`src/rtl/seven_segment_pkg.sv`:
```
// seven_segment_pkg: shared segment type, blank value and hex decode table.
// Segment byte layout: bit 7 = dp, bits 6:0 = g..a, active-low.
package seven_segment_pkg;

  typedef logic [7:0] seg_t;

  localparam seg_t SEG_BLANK = 8'hFF;

  // Entry i is the pattern for hex value i, dp off.
  localparam seg_t [15:0] SEG_LUT = {
    8'h8E, 8'h86, 8'hA1, 8'hC6,
    8'h83, 8'h88, 8'h90, 8'h80,
    8'hF8, 8'h82, 8'h92, 8'h99,
    8'hB0, 8'hA4, 8'hF9, 8'hC0
  };

endpackage

```
`src/rtl/seven_segment_decoder.sv`:
```
// seven_segment_decoder: nibble + dot + blank -> active-low segment byte.
// Ports: nibble (hex value), dot (1 = lit), blank (forces all off), seg.
module seven_segment_decoder
  import seven_segment_pkg::*;
(
  input  logic [3:0] nibble,
  input  logic       dot,
  input  logic       blank,
  output seg_t       seg
);

  always_comb begin
    seg = SEG_LUT[nibble];
    if (dot) seg[7] = 1'b0;
    if (blank) seg = SEG_BLANK;
  end

endmodule

```
`src/rtl/seven_segment_display.sv`:
```
// seven_segment_display: static or scanned 7-seg driver with load capture.
// Ports: clk, reset_n, load, data, dots, digit_en, blink -> hex | seg, dig_sel.
// Build option: YRV_SEVEN_SEG_BLINK_EN adds the per-digit blink counter.
module seven_segment_display
  import seven_segment_pkg::*;
#(
  parameter int n_digits          = 6,
  parameter int multiplexed       = 0,
  parameter int scan_period       = 50000,
  parameter int blink_half_period = 12500000
) (
  input  logic                  clk,
  input  logic                  reset_n,
  input  logic                  load,
  input  logic [4*n_digits-1:0] data,
  input  logic [n_digits-1:0]   dots,
  input  logic [n_digits-1:0]   digit_en,
  input  logic [n_digits-1:0]   blink,
  output logic [8*n_digits-1:0] hex,
  output logic [7:0]            seg,
  output logic [n_digits-1:0]   dig_sel
);

  logic [4*n_digits-1:0] data_q;
  logic [n_digits-1:0]   dots_q;
  logic [n_digits-1:0]   en_q;
  logic [n_digits-1:0]   blink_off;
  logic [n_digits-1:0]   digit_off;

`ifdef YRV_SEVEN_SEG_BLINK_EN
  localparam int BW = $clog2(blink_half_period);

  logic [n_digits-1:0] blink_q;
  logic [BW-1:0]       blink_cnt;
  logic                blink_phase;

  always_ff @(posedge clk or negedge reset_n) begin
    if (!reset_n) begin
      blink_q <= '0;
    end else if (load) begin
      blink_q <= blink;
    end
  end

  always_ff @(posedge clk or negedge reset_n) begin
    if (!reset_n) begin
      blink_cnt   <= '0;
      blink_phase <= 1'b0;
    end else if (blink_cnt == BW'(blink_half_period - 1)) begin
      blink_cnt   <= '0;
      blink_phase <= ~blink_phase;
    end else begin
      blink_cnt <= blink_cnt + 1'b1;
    end
  end

  assign blink_off = blink_q & {n_digits{blink_phase}};
`else
  localparam int unused_half = blink_half_period;

  logic unused_blink;
  assign unused_blink = ^blink;
  assign blink_off    = '0;
`endif

  always_ff @(posedge clk or negedge reset_n) begin
    if (!reset_n) begin
      data_q <= '0;
      dots_q <= '0;
      en_q   <= '0;
    end else if (load) begin
      data_q <= data;
      dots_q <= dots;
      en_q   <= digit_en;
    end
  end

  assign digit_off = ~en_q | blink_off;

  generate
    if (multiplexed == 0) begin : g_static
      localparam int unused_scan = scan_period;

      seg_t dec_seg [n_digits];

      for (genvar i = 0; i < n_digits; i++) begin : g_dec
        seven_segment_decoder u_dec (
          .nibble (data_q[4*i +: 4]),
          .dot    (dots_q[i]),
          .blank  (digit_off[i]),
          .seg    (dec_seg[i])
        );
      end

      always_ff @(posedge clk or negedge reset_n) begin
        if (!reset_n) begin
          hex <= '1;
        end else begin
          for (int i = 0; i < n_digits; i++) begin
            hex[8*i +: 8] <= dec_seg[i];
          end
        end
      end

      assign seg     = SEG_BLANK;
      assign dig_sel = '1;
    end else begin : g_scan
      localparam int SW = $clog2(scan_period);
      localparam int IW = (n_digits > 1) ? $clog2(n_digits) : 1;

      logic [SW-1:0]       scan_cnt;
      logic [IW-1:0]       idx;
      logic                wrap;
      logic [3:0]          cur_nib;
      logic                cur_dot;
      logic                cur_off;
      logic [n_digits-1:0] cur_sel;
      seg_t                cur_seg;

      assign wrap = (scan_cnt == SW'(scan_period - 1));

      always_ff @(posedge clk or negedge reset_n) begin
        if (!reset_n) begin
          scan_cnt <= '0;
          idx      <= '0;
        end else if (wrap) begin
          scan_cnt <= '0;
          if (idx == IW'(n_digits - 1)) idx <= '0;
          else idx <= idx + 1'b1;
        end else begin
          scan_cnt <= scan_cnt + 1'b1;
        end
      end

      always_comb begin
        cur_nib = '0;
        cur_dot = 1'b0;
        cur_off = 1'b1;
        cur_sel = '1;
        for (int i = 0; i < n_digits; i++) begin
          if (IW'(i) == idx) begin
            cur_nib    = data_q[4*i +: 4];
            cur_dot    = dots_q[i];
            cur_off    = digit_off[i];
            cur_sel[i] = 1'b0;
          end
        end
      end

      seven_segment_decoder u_dec (
        .nibble (cur_nib),
        .dot    (cur_dot),
        .blank  (cur_off),
        .seg    (cur_seg)
      );

      // Last counter value of a slot drives the guard: select and
      // segments both off while the index moves to the next digit.
      always_ff @(posedge clk or negedge reset_n) begin
        if (!reset_n) begin
          seg     <= SEG_BLANK;
          dig_sel <= '1;
        end else if (wrap) begin
          seg     <= SEG_BLANK;
          dig_sel <= '1;
        end else begin
          seg     <= cur_seg;
          dig_sel <= cur_sel;
        end
      end

      assign hex = '1;
    end
  endgenerate

endmodule

```
`config.mk`:
```
export PLATFORM = ihp-sg13g2
export DESIGN_NAME = seven_segment_display
export DESIGN_NICKNAME = d
export VERILOG_FILES = /design/src/rtl/seven_segment_pkg.sv /design/src/rtl/seven_segment_decoder.sv /design/src/rtl/seven_segment_display.sv
export SDC_FILE = /design/constraint.sdc
export NUM_CORES = 1
export LEC_CHECK = 0
export BUFFER_PORTS_ARGS = -buffer_cell sg13g2_buf_4
export CAP_MARGIN = 40
export CELL_PAD_IN_SITES_DETAIL_PLACEMENT = 0
export CELL_PAD_IN_SITES_GLOBAL_PLACEMENT = 2
export CORE_ASPECT_RATIO = 1.2
export CORE_MARGIN = 20
export CORE_UTILIZATION = 35
export CTS_CLUSTER_DIAMETER = 150
export DETAILED_ROUTE_END_ITERATION = 8
export PLACE_DENSITY = 0.8
export SLEW_MARGIN = 20
export SYNTH_ARGS = -nofsm -noshare
export SYNTH_HDL_FRONTEND = slang
export SYNTH_SLANG_ARGS = --single-unit
```
`constraint.sdc`:
```
create_clock -name clk -period 0.89 [get_ports clk]
set_clock_uncertainty 0.1 [all_clocks]
set_input_delay 0 -clock clk [delete_from_list [all_inputs] [get_ports clk]]
set_output_delay 0 -clock clk [all_outputs]
set_load 0.05 [all_outputs]
```
# [Yosys cells after proc, flatten, opt, wreduce, memory -nomap -nowiden]
# Memories as Yosys holds them, arrays and structs flattened.
# Cells that the tools add are included.
[classes] n_lt_le_gt_ge=6 mux=18 bitwise_logic=1
[op_table] operator="2-to-1 mux 8 bit" n=12
[op_table] operator="less-than comparator 4 x 5 -> 1 bit (second input constant)" n=6
[op_table] operator="2-to-1 mux 1 bit" n=6
[op_table] operator="inverter 6 bit" n=1
[word_totals] reg_bits=84 n_memories=6 word_cells=35 in_bits=45 out_inout_bits=62 rom_bits=768
[memory_table] name="(name not given)" words=16 word_bits=8 read_ports=1 rd_ports_with_merged_regs=0 write_ports=0 line_no="seven_segment_decoder.sv:13" text="seg = SEG_LUT[nibble];"
[memory_table] name="(name not given)" words=16 word_bits=8 read_ports=1 rd_ports_with_merged_regs=0 write_ports=0 line_no="seven_segment_decoder.sv:13"
[memory_table] name="(name not given)" words=16 word_bits=8 read_ports=1 rd_ports_with_merged_regs=0 write_ports=0 line_no="seven_segment_decoder.sv:13"
[memory_table] name="(name not given)" words=16 word_bits=8 read_ports=1 rd_ports_with_merged_regs=0 write_ports=0 line_no="seven_segment_decoder.sv:13"
[memory_table] name="(name not given)" words=16 word_bits=8 read_ports=1 rd_ports_with_merged_regs=0 write_ports=0 line_no="seven_segment_decoder.sv:13"
[memory_table] name="(name not given)" words=16 word_bits=8 read_ports=1 rd_ports_with_merged_regs=0 write_ports=0 line_no="seven_segment_decoder.sv:13"

# [Depth between registers and ports, before layout]
# Gate-level depths: netlist (run 1).
[depth] ltp_word=4 ltp_mapped=4 mapped_depth_nobuf=3

# [Cells and area by module]
# From an unflattened synthesis (run 1), not the netlist that was laid out.
[unflattened] hier_cells=514 hier_area_um2=8512.8
[by_module_without_submodules] module="seven_segment_display" area_each_um2=5624.6 cells_each=241 instances=1
[by_module_without_submodules] module="seven_segment_decoder at g_static.g_dec[1].u_dec ..." area_each_um2=484.4 cells_each=46 instances=5
[by_module_without_submodules] module="seven_segment_decoder at g_static.g_dec[0].u_dec" area_each_um2=466.3 cells_each=43 instances=1

# [Worst setup path after synthesis (run 1)]
# No wires, ideal clock.
[synth_timing] path_kind="register to register" start="register data_q[3]" end="register hex[0]" path_buffers=1 arrival_time_ns=0.595 setup_ns=0.120 setup_slack_ns=0.075 stages_incl_launch_ff=5 required_ns=0.670 cell_sequence="dfrbpq_1 -> buf_16 -> nand2b_2 -> nand4_1 -> and4_1"
[synth_via] elab_chain_len=3
[synth_rtl] element="start, declared" line_no="seven_segment_display.sv:24" text="logic [4*n_digits-1:0] data_q;"
[synth_rtl] element="start signal, assigned" line_no="seven_segment_display.sv:72" text="data_q <= data;"
[synth_rtl] element="memory read (16 x 8 bit)"
[synth_rtl] element="2-to-1 mux 8 bit (implied by the code)" line_no="seven_segment_decoder.sv:13"
[synth_rtl] element="2-to-1 mux 8 bit" line_no="seven_segment_decoder.sv:15" text="if (blank) seg = SEG_BLANK;"
[synth_rtl] element="end signal, assigned by index" line_no="seven_segment_display.sv:100" text="hex[8*i +: 8] <= dec_seg[i];"
[synth_rtl] element="end, declared" line_no="seven_segment_display.sv:19" text="output logic [8*n_digits-1:0] hex,"
# Every way passes these cells. The select of a mux whose other input is x is not followed.
# A chain may end at the register's enable or synchronous reset.

==> results.sh, run 1 <==
export IMPL_cts_buffer_depth=2
export IMPL_start_kind="flip-flop"
export IMPL_synthCells=474
export IMPL_final_nets=737
export IMPL_p_clk_share_pct=33.5
export IMPL_fmax_ghz=1.14
export IMPL_cts_inserted_buffers=17
export IMPL_fin_crit_sh_pct=98.7
export IMPL_rsz0062_at_grt="false"
export IMPL_synth_xor_area_share_pct=0
export IMPL_slew_headroom_pct=90.9
export IMPL_p_int_w=0.00928
export IMPL_grt_max_degree=17
export IMPL_cts_root_buf="buf_8"
export IMPL_clock_sinks=84
export IMPL_drt_vias_per_instance=5.25
export IMPL_post_synth_num_cell_types=28
export IMPL_clk_latency_ns=0.31
export IMPL_finalSetupViolations=0
export IMPL_start_util_pct=36.2
export IMPL_hpwl_um=11800
export IMPL_yosysTopAreaCellShare_pct=52.8
export IMPL_first_pass_iters=4
export IMPL_slew_viol_final=0
export IMPL_routedWlPerCell_um=22.1
export IMPL_core_area_mm2=0.0216
export IMPL_gp_congestion=0.538
export IMPL_switching_share_pct=21.6
export IMPL_diodes=0
export IMPL_synth_compound_area_share_pct=14.0
export IMPL_layout_drive_gt1_share_pct=23.6
export IMPL_die_h_um=203
export IMPL_postPlaceCellArea_mm2=0.00924
export IMPL_cts_tree="done"
export IMPL_grt_pass1_vias=3709
export IMPL_synthMuxAreaShare_pct=3.96
export IMPL_die_w_um=176
export IMPL_worstPathCellList="mux2_1, dlygate4sd3_1"
export IMPL_hold_viol_final=0
export IMPL_drtIter0Drc=179
export IMPL_path_class="reg2reg"
export IMPL_yosys_area_share_simple_pct=16.6
export IMPL_htreeDepth=4
export IMPL_cap_violations=0
export IMPL_numPortBuffers=86
export IMPL_path_clk_slew_ns=0.03
export IMPL_critPathRequiredTime_ns=0.97
export IMPL_route_detailed_drc=0
export IMPL_syn_avg_cell_area_um2=16.4
export IMPL_synthToLayoutAreaGrowth_pct=44.1
export IMPL_antenna_found_initial=0
export IMPL_grt_pass1_wl_um=24500
export IMPL_drtAntennaViolNets=0
export IMPL_die_area_mm2=0.0359
export IMPL_rows=42
export IMPL_ys_ff_latch=84
export IMPL_tap_cells=0
export IMPL_synth_comb_area_leader="simple AND/OR/NAND/NOR gates"
export IMPL_worstMarginPinSlew_ns=0.229
export IMPL_yosysWarnings=1
export IMPL_wl_metal3_um=5740
export IMPL_io_pins=107
export IMPL_slowest_stage="dlygate4sd3_1"
export IMPL_finalSetupTns_ns=0
export IMPL_p_seq_share_pct=48.6
export IMPL_synth_area_leader_cell="dfrbpq_1"
export IMPL_grt_use_total_pct=6.01
export IMPL_hp_class="in2reg"
export IMPL_finish_instance_area_mm2=0.0112
export IMPL_yosysSeqAreaShare_pct=52.8
export IMPL_route_vias_total=3685
export IMPL_cpPeakStageDelay_ns=0.37
export IMPL_arrival_ns=0.96
export IMPL_wl_metal2_um=9450
export IMPL_power_w=0.0118
export IMPL_overflow=0
export IMPL_drv_fanout=1
export IMPL_synth_area_mm2=0.00780
export IMPL_worst_path_max_fanout=2
export IMPL_ir_drop_uv=22200
export IMPL_p_comb_share_pct=18.0
export IMPL_violations="fanout limit"
export IMPL_metal4_wirelength_um=332
export IMPL_powerDensity_mw_per_mm2=1050
export IMPL_status="complete, but fails checks"
export IMPL_synthTopCellsByArea="dfrbpq_1 (53%), o21ai_1 (10%), inv_1 (4.8%)"
export IMPL_cp_end_kind="flip-flop"
export IMPL_finalWirelength_um=15500
export IMPL_p_switching_w=0.00256
export IMPL_p_leak_nw=744
export IMPL_post_route_min_period_ns=0.879
[cell usage in the layout, fill, tap and decap left out, drive strengths merged, types with 14 or more instances in the layout]
| cell type | Yosys | final |
|---|---|---|
| inv | 69 | 81 |
| a21oi | 25 | 25 |
| mux2 | 17 | 17 |
| dfrbpq | 84 | 84 |
| nand2 | 43 | 43 |
| nand2b | 26 | 26 |
| dlygate4sd3 | 0 | 64 |
| o21ai | 87 | 87 |
| tiehi | 1 | 14 |
| buf | 45 | 184 |
[cells by family (layout without fill, tap and decap cells)]
| family | Yosys count | count (layout) |
|---|---|---|
| AOI/OAI and AO/OA | 117 | 117 |
| buffers and inverters | 114 | 329 |
| DFF | 84 | 84 |
| muxes | 17 | 17 |
| other | 1 | 14 |
| and+or+nand+nor | 141 | 141 |
[flip-flops by register name, indices dropped and copies added (netlist names)]
name / cells
data_q: 24
dots_q: 6
en_q: 6
hex: 48
[worst paths after layout]
path | from | to | slack, ns | depth (start not counted)
setup / recovery | dots_q[3] | dots_q[3] | 0.01 | 2
hold / removal | load | data_q[15] | 0.003 | 4
setup reg to reg | dots_q[3] | dots_q[3] | 0.01 | 2
hold reg to reg | dots_q[5] | hex[47] | 0.18 | 1
max in group asynchronous | reset_n | data_q[1] | 0.14 | 4
min in group asynchronous | reset_n | data_q[16] | 0.24 | 3
[area by class of cell]
type | instances | area [um2]
inverter | 69 | 376
tie | 14 | 102
multi-input combinational | 275 | 2730
clock buffer | 17 | 749
sequential | 84 | 4140
timing repair buffer | 231 | 3070
clock inverter | 12 | 65.3
fill | 1204 | 10300
[metal layers]
metal	vias up	track usage, %	part of all wire, %
Metal2	1580	17.1	61
Metal5	-	0	0
Metal1	2044	-	-
Metal3	61	8.03	37
Metal4	0	0	2.1
[through the flow]
step / hold slack (ns) / util [%] / cells / setup slack, ns
2_1_floorplan: -0.00299 / - / 487 / 0.0748
4_1_cts: 0.00471 / 51.4 / 697 / 0.00498
3_5_place_dp: 0.0684 / 42.8 / 605 / -0.00267
3_3_place_gp: 0.0658 / 42.8 / 605 / 0.0171
6_report: 0.00315 / 52.1 / 702 / 0.0112
5_1_grt: 0.00340 / 52.1 / 702 / 0.00394
[power groups by stage]
stage | clock network, W | registers [W] | logic, W
finish | 0.00396 | 0.00575 | 0.00213
global route | 0.00419 | 0.00578 | 0.00230
CTS | 0.00404 | 0.00573 | 0.00211
detailed placement | 0 | 0.00577 | 0.00192
global placement | 0 | 0.00577 | 0.00191
floorplan | 0 | 0.00571 | 0.00132
[Yosys cell counts]
cell	count
nand4_1	9
nand2_1	43
and4_1	3
buf_1	18
or3_2	3
a21oi_1	25
or2_2	3
nor4_1	4
buf_16	3
mux2_1	17
nand3_1	3
a221oi_1	5
nand3b_1	3
nor3_1	8
inv_1	69
tiehi	1
buf_8	5
buf_2	10
nor2_1	10
buf_4	9
and2_1	9
nor2b_1	9
dfrbpq_1	84
o21ai_1	87
nand2b_2	5
nand2b_1	21
nor4_2	1
or2_1	7
[repair_timing]
| item | CTS | global route |
|---|---|---|
| pin swaps | 0 | 4 |
| resized for setup | 1 | 28 |
| hold buffers | 63 | 3 |
| cloned | 0 | 0 |
| hold endpoints to repair | 55 | 3 |
| endpoints found under the setup margin | 1 | 32 |
| setup buffers | 0 | 4 |
[critical path: cells and delay by family, from the launching register on]
| kind | cells | cell delay (ns) |
|---|---|---|
| buf+inv | 1 | 0.37 |
| mux | 1 | 0.11 |
| flops | 1 | 0.18 |
No activity file was read; power rests on OpenSTA's default activity.
==> inputs of run 2 (changes only) <==
--- a/config.mk
+++ b/config.mk
@@ -13,8 +13,9 @@
 export CORE_MARGIN = 20
 export CORE_UTILIZATION = 35
 export CTS_CLUSTER_DIAMETER = 150
+export CTS_CLUSTER_SIZE = 8
 export DETAILED_ROUTE_END_ITERATION = 8
-export PLACE_DENSITY = 0.8
+export PLACE_DENSITY = 0.84
 export SLEW_MARGIN = 20
 export SYNTH_ARGS = -nofsm -noshare
 export SYNTH_HDL_FRONTEND = slang
==> results.sh, run 2 (synthesized netlist as in run 1, its figures left out) <==
export IMPL_status="complete, but fails checks"
export IMPL_violations="fanout limit"
export IMPL_die_h_um=203
export IMPL_final_cell_mix="o21ai_1 (87), buf_4 (87), inv_1 (80), dfrbpq_1 (71), dlygate4sd3_1 (70)"
export IMPL_cts_inserted_buffers=17
export IMPL_slew_viol_final=0
export IMPL_first_pass_iters=4
export IMPL_start_kind="input pin"
export IMPL_worstMarginPinSlew_ns=0.217
export IMPL_grt_pass1_wl_um=24200
export IMPL_worstSetupPathDepth=5
export IMPL_cp_end_kind="flip-flop"
export IMPL_synthToLayoutAreaGrowth_pct=44.0
export IMPL_worst_path_max_fanout=1
export IMPL_hold_depth=4
export IMPL_clock_sinks=84
export IMPL_start_util_pct=36.2
export IMPL_p_leak_nw=740
export IMPL_metal4_wirelength_um=265
export IMPL_fill_cells=1220
export IMPL_cpPeakStageDelay_ns=0.38
export IMPL_cap_violations=0
export IMPL_reg_top3="hex x48, data_q x24"
export IMPL_final_core_util_pct=52.1
export IMPL_io_pins=107
export IMPL_drtAntennaViolNets=0
export IMPL_route_vias_total=3703
export IMPL_slowest_stage="dlygate4sd3_1"
export IMPL_fmax_ghz=1.17
export IMPL_reg2reg_depth=4
export IMPL_critPathTopFamily="buffers and inverters"
export IMPL_drtIter0Drc=202
export IMPL_cts_buffer_depth=2
export IMPL_path_clk_slew_ns=0.03
export IMPL_final_cells=701
export IMPL_cts_root_buf="buf_8"
export IMPL_worstPathCellList="dlygate4sd3_1, buf_4, nand2_1, dlygate4sd3_1, o21ai_1"
export IMPL_cts_tree="done"
export IMPL_crit_path_start="data[13]"
export IMPL_hp_class="in2reg"
export IMPL_wl_metal2_um=9560
export IMPL_rows=42
export IMPL_overflow=0
export IMPL_diodes=0
export IMPL_powerDensity_mw_per_mm2=1050
export IMPL_grt_pass1_vias=3726
export IMPL_layout_drive_gt1_share_pct=23.4
export IMPL_routedWlPerCell_um=22.6
export IMPL_largest_reg_flops=48
export IMPL_ir_drop_uv=9820
export IMPL_post_cts_setup_buffers=0
export IMPL_fin_crit_sh_pct=96.1
export IMPL_numPortBuffers=86
export IMPL_path_buf_inv=3
export IMPL_core_area_mm2=0.0216
export IMPL_path_class="in2reg"
export IMPL_post_route_min_period_ns=0.855
export IMPL_wl_metal3_um=6030
export IMPL_clk_latency_ns=0.30
export IMPL_tap_cells=0
export IMPL_slew_headroom_pct=91.3
export IMPL_finalWirelength_um=15900
export IMPL_crit_top_cell="dlygate4sd3_1"
export IMPL_arrival_ns=0.92
export IMPL_finalSetupViolations=0
export IMPL_antenna_found_initial=0
export IMPL_hold_viol_final=0
export IMPL_final_nets=736
export IMPL_drv_fanout=1
export IMPL_hpwl_um=11800
export IMPL_die_w_um=176
export IMPL_hold_path_startpoint="load"
export IMPL_route_detailed_drc=0
export IMPL_critPathRequiredTime_ns=0.96
export IMPL_finalSetupTns_ns=0
export IMPL_grt_use_total_pct=5.95
export IMPL_drt_vias_per_instance=5.28
export IMPL_critical_path_reg2reg_startpoint="data_q[0]"
export IMPL_grt_max_degree=17
export IMPL_largest_register="hex"
export IMPL_gp_congestion=0.536
export IMPL_dp_cells=602
export IMPL_die_area_mm2=0.0359
export IMPL_htreeDepth=4
-- run 2: cell types whose count changed in the layout (fill, tap and decap cells not counted), sizes merged --
| cell | previous run | this run |
|---|---|---|
| dlygate4sd3 | 64 | 70 |
| buf | 184 | 177 |
-- run 2: metrics by stage --
| step | setup slack (ns) | hold slack [ns] | power, W | instance area [um2] |
|---|---|---|---|---|
| floorplan | 0.0748 | -0.00299 | 0.00703 | 7890 |
| finish | 0.0347 | 0.0249 | 0.0118 | 11200 |
| detailed placement | -0.00816 | 0.0669 | 0.00767 | 9170 |
| CTS | 0.00558 | 0.0105 | 0.0119 | 11100 |
| global placement | 0.0431 | 0.0685 | 0.00764 | 9170 |
| global route | -0.00531 | 0.0480 | 0.0123 | 11200 |
-- run 2: area by class of cell --
type	instances	area (um2)	area share (%)
Clock buffer	17	749	6.67
Clock inverter	12	65.3	0.582
Inverter	69	377	3.36
Multi-Input combinational cell	275	2700	24.1
Sequential cell	84	4140	36.9
Tie cell	14	102	0.905
Timing Repair Buffer	230	3090	27.5
-- run 2: routing by layer --
layer   up-vias  GRT usage (%)  part of all wire (%)
Metal2     1611           16.5                    60
Metal3       60           8.29                    38
Metal1     2032              -                     -
Metal4        0         0.0125                   1.7
Metal5        -              0                     0
-- run 2: final timing paths --
check,slack (ns),end
worst max-delay path,0.03,data_q[13]
worst min-delay path,0.02,dots_q[2]
worst max register to register,0.04,hex[6]
worst min register to register,0.18,hex[39]
max in group asynchronous,0.11,data_q[18]
min in group asynchronous,0.19,hex[11]
-- run 2: worst register-to-register path, stage by stage, from the launching register on --
cell and delay (ns):
dfrbpq_1 0.19, buf_1 0.17, nand2_1 0.08, o21ai_1 0.11, a21oi_1 0.07
-- run 2: what timing repair did --
action                                  in CTS  in global routing
endpoints found under the setup margin       2                 30
hold endpoints to repair                    55                  4
gates resized for setup                      2                 29
pin swaps                                    0                  2
hold buffers                                68                  6
-- run 2: power by group --
group | internal [W] | total (W) | switching (W)
logic | 0.000941 | 0.00211 | 0.00117
registers | 0.00560 | 0.00576 | 0.000165
clock network | 0.00273 | 0.00395 | 0.00122
==> inputs of run 3 (changes only) <==
--- a/config.mk
+++ b/config.mk
@@ -15,7 +15,7 @@
 export CTS_CLUSTER_DIAMETER = 150
 export CTS_CLUSTER_SIZE = 8
 export DETAILED_ROUTE_END_ITERATION = 8
-export PLACE_DENSITY = 0.84
+export PLACE_DENSITY_LB_ADDON = 0.1
 export SLEW_MARGIN = 20
 export SYNTH_ARGS = -nofsm -noshare
 export SYNTH_HDL_FRONTEND = slang
==> results.sh, run 3 (synthesized netlist as in run 1, its figures left out) <==
export IMPL_seq_area_mm2=0.00414
export IMPL_gp_congestion=0.538
export IMPL_final_common_cell="buf_4"
export IMPL_worstMarginPinSlew_ns=0.230
export IMPL_powerDensity_mw_per_mm2=1050
export IMPL_clk_latency_ns=0.30
export IMPL_wl_metal3_um=6180
export IMPL_drtAntennaViolNets=0
export IMPL_drt_vias_per_instance=5.17
export IMPL_rows=42
export IMPL_path_class="reg2reg"
export IMPL_post_route_min_period_ns=0.879
export IMPL_cap_violations=0
export IMPL_metal4_wirelength_um=153
export IMPL_hp_class="in2reg"
export IMPL_wl_metal2_um=9170
export IMPL_fill_cells=1227
export IMPL_dp_cells=599
export IMPL_reg_top3="hex x48, data_q x24"
export IMPL_cts_root_buf="buf_8"
export IMPL_routedWlPerCell_um=22.2
export IMPL_fin_crit_sh_pct=98.8
export IMPL_hold_viol_final=3
export IMPL_cts_inserted_buffers=17
export IMPL_slew_viol_final=0
export IMPL_multi_input_area_mm2=0.00270
export IMPL_switching_share_pct=21.5
export IMPL_die_w_um=176
export IMPL_p_leak_nw=739
export IMPL_status="complete, but fails checks"
export IMPL_antenna_found_initial=0
export IMPL_tap_cells=0
export IMPL_arrival_ns=0.95
export IMPL_cts_buffer_depth=2
export IMPL_fmax_ghz=1.14
export IMPL_final_cell_mix="buf_4 (89), o21ai_1 (87), inv_1 (80), dfrbpq_1 (70), dlygate4sd3_1 (69)"
export IMPL_p_seq_share_pct=48.8
export IMPL_drv_fanout=1
export IMPL_final_core_util_pct=52.0
export IMPL_critPathRequiredTime_ns=0.96
export IMPL_ir_drop_uv=10600
export IMPL_p_switching_w=0.00254
export IMPL_final_cells=698
export IMPL_grt_pass1_vias=3696
export IMPL_layout_drive_gt1_share_pct=23.5
export IMPL_numPortBuffers=86
export IMPL_diodes=0
export IMPL_p_comb_share_pct=17.8
export IMPL_first_pass_iters=4
export IMPL_clock_sinks=84
export IMPL_overflow=0
export IMPL_p_clk_share_pct=33.4
export IMPL_violations="hold timing, fanout limit"
export IMPL_cts_tree="done"
export IMPL_hpwl_um=11700
export IMPL_die_h_um=203
export IMPL_route_detailed_drc=0
export IMPL_synthToLayoutAreaGrowth_pct=43.8
export IMPL_grt_max_degree=17
export IMPL_hold_worst_slack_ns=-0.0546
export IMPL_grt_use_total_pct=5.96
export IMPL_cp_end_kind="flip-flop"
export IMPL_finalWirelength_um=15500
export IMPL_final_nets=733
export IMPL_htreeDepth=4
export IMPL_die_area_mm2=0.0359
export IMPL_path_clk_slew_ns=0.03
export IMPL_start_kind="flip-flop"
export IMPL_core_area_mm2=0.0216
export IMPL_io_pins=107
export IMPL_worst_path_max_fanout=2
export IMPL_route_vias_total=3612
export IMPL_power_w=0.0118
export IMPL_largest_register="hex"
export IMPL_drtIter0Drc=131
export IMPL_grt_pass1_wl_um=24100
export IMPL_topRoutingLayerUsed="Metal4"
export IMPL_finalSetupViolations=0
export IMPL_largest_reg_flops=48
export IMPL_start_util_pct=36.2
export IMPL_slew_headroom_pct=90.8
export IMPL_p_int_w=0.00927
[run 3: final cells by class]
class | instances | share of cell area [%]
flip-flops and latches | 84 | 36.9
inverters | 69 | 3.37
tie cells | 14 | 0.907
repair buffers | 227 | 27.4
clock buffers | 17 | 6.69
multi-input cells | 275 | 24.1
clock inverters | 12 | 0.583
[run 3: final timing paths]
kind	from	to	slack, ns	cells after the start
hold / removal	load	data_q[8]	-0.05	4
hold reg to reg	dots_q[3]	hex[31]	0.17	1
setup reg to reg	dots_q[4]	dots_q[4]	0.01	2
setup / recovery	dots_q[4]	dots_q[4]	0.01	2
min in group asynchronous	reset_n	hex[45]	0.21	2
max in group asynchronous	reset_n	data_q[21]	0.18	3
[run 3: what timing repair did]
action	4_1_cts	5_1_grt
gates resized for setup	0	23
setup endpoints to repair	0	27
hold buffers	73	2
setup buffers	0	1
hold endpoints to repair	53	3
[run 3: critical path: stages, from the launching register on]
cell           delay (ns)
dfrbpq_1             0.18
mux2_1               0.11
dlygate4sd3_1        0.37
[run 3: power by group through the flow]
stage	clock (W)	combinational (W)	sequential, W
CTS	0.00403	0.00213	0.00574
global placement	0	0.00191	0.00578
finish	0.00394	0.00211	0.00576
floorplan	0	0.00132	0.00571
detailed placement	0	0.00192	0.00578
global route	0.00420	0.00228	0.00579
[run 3: layer usage]
metal	track usage, %	vias up
Metal1	-	2023
Metal2	16.2	1551
Metal3	8.56	38
Metal4	0	0
Metal5	0	-
[run 3: per-stage QoR]
step / area [um2] / TNS (ns) / hold slack [ns] / worst slack, ns
5_1_grt: 11200 / -0.00489 / 0.00587 / -0.00489
3_3_place_gp: 9210 / 0 / 0.0650 / 0.0276
6_report: 11200 / 0 / -0.0546 / 0.0106
4_1_cts: 11200 / 0 / 0.0170 / 0.00980
2_1_floorplan: 7890 / 0 / -0.00299 / 0.0748
3_5_place_dp: 9210 / 0 / 0.0684 / 0.0265
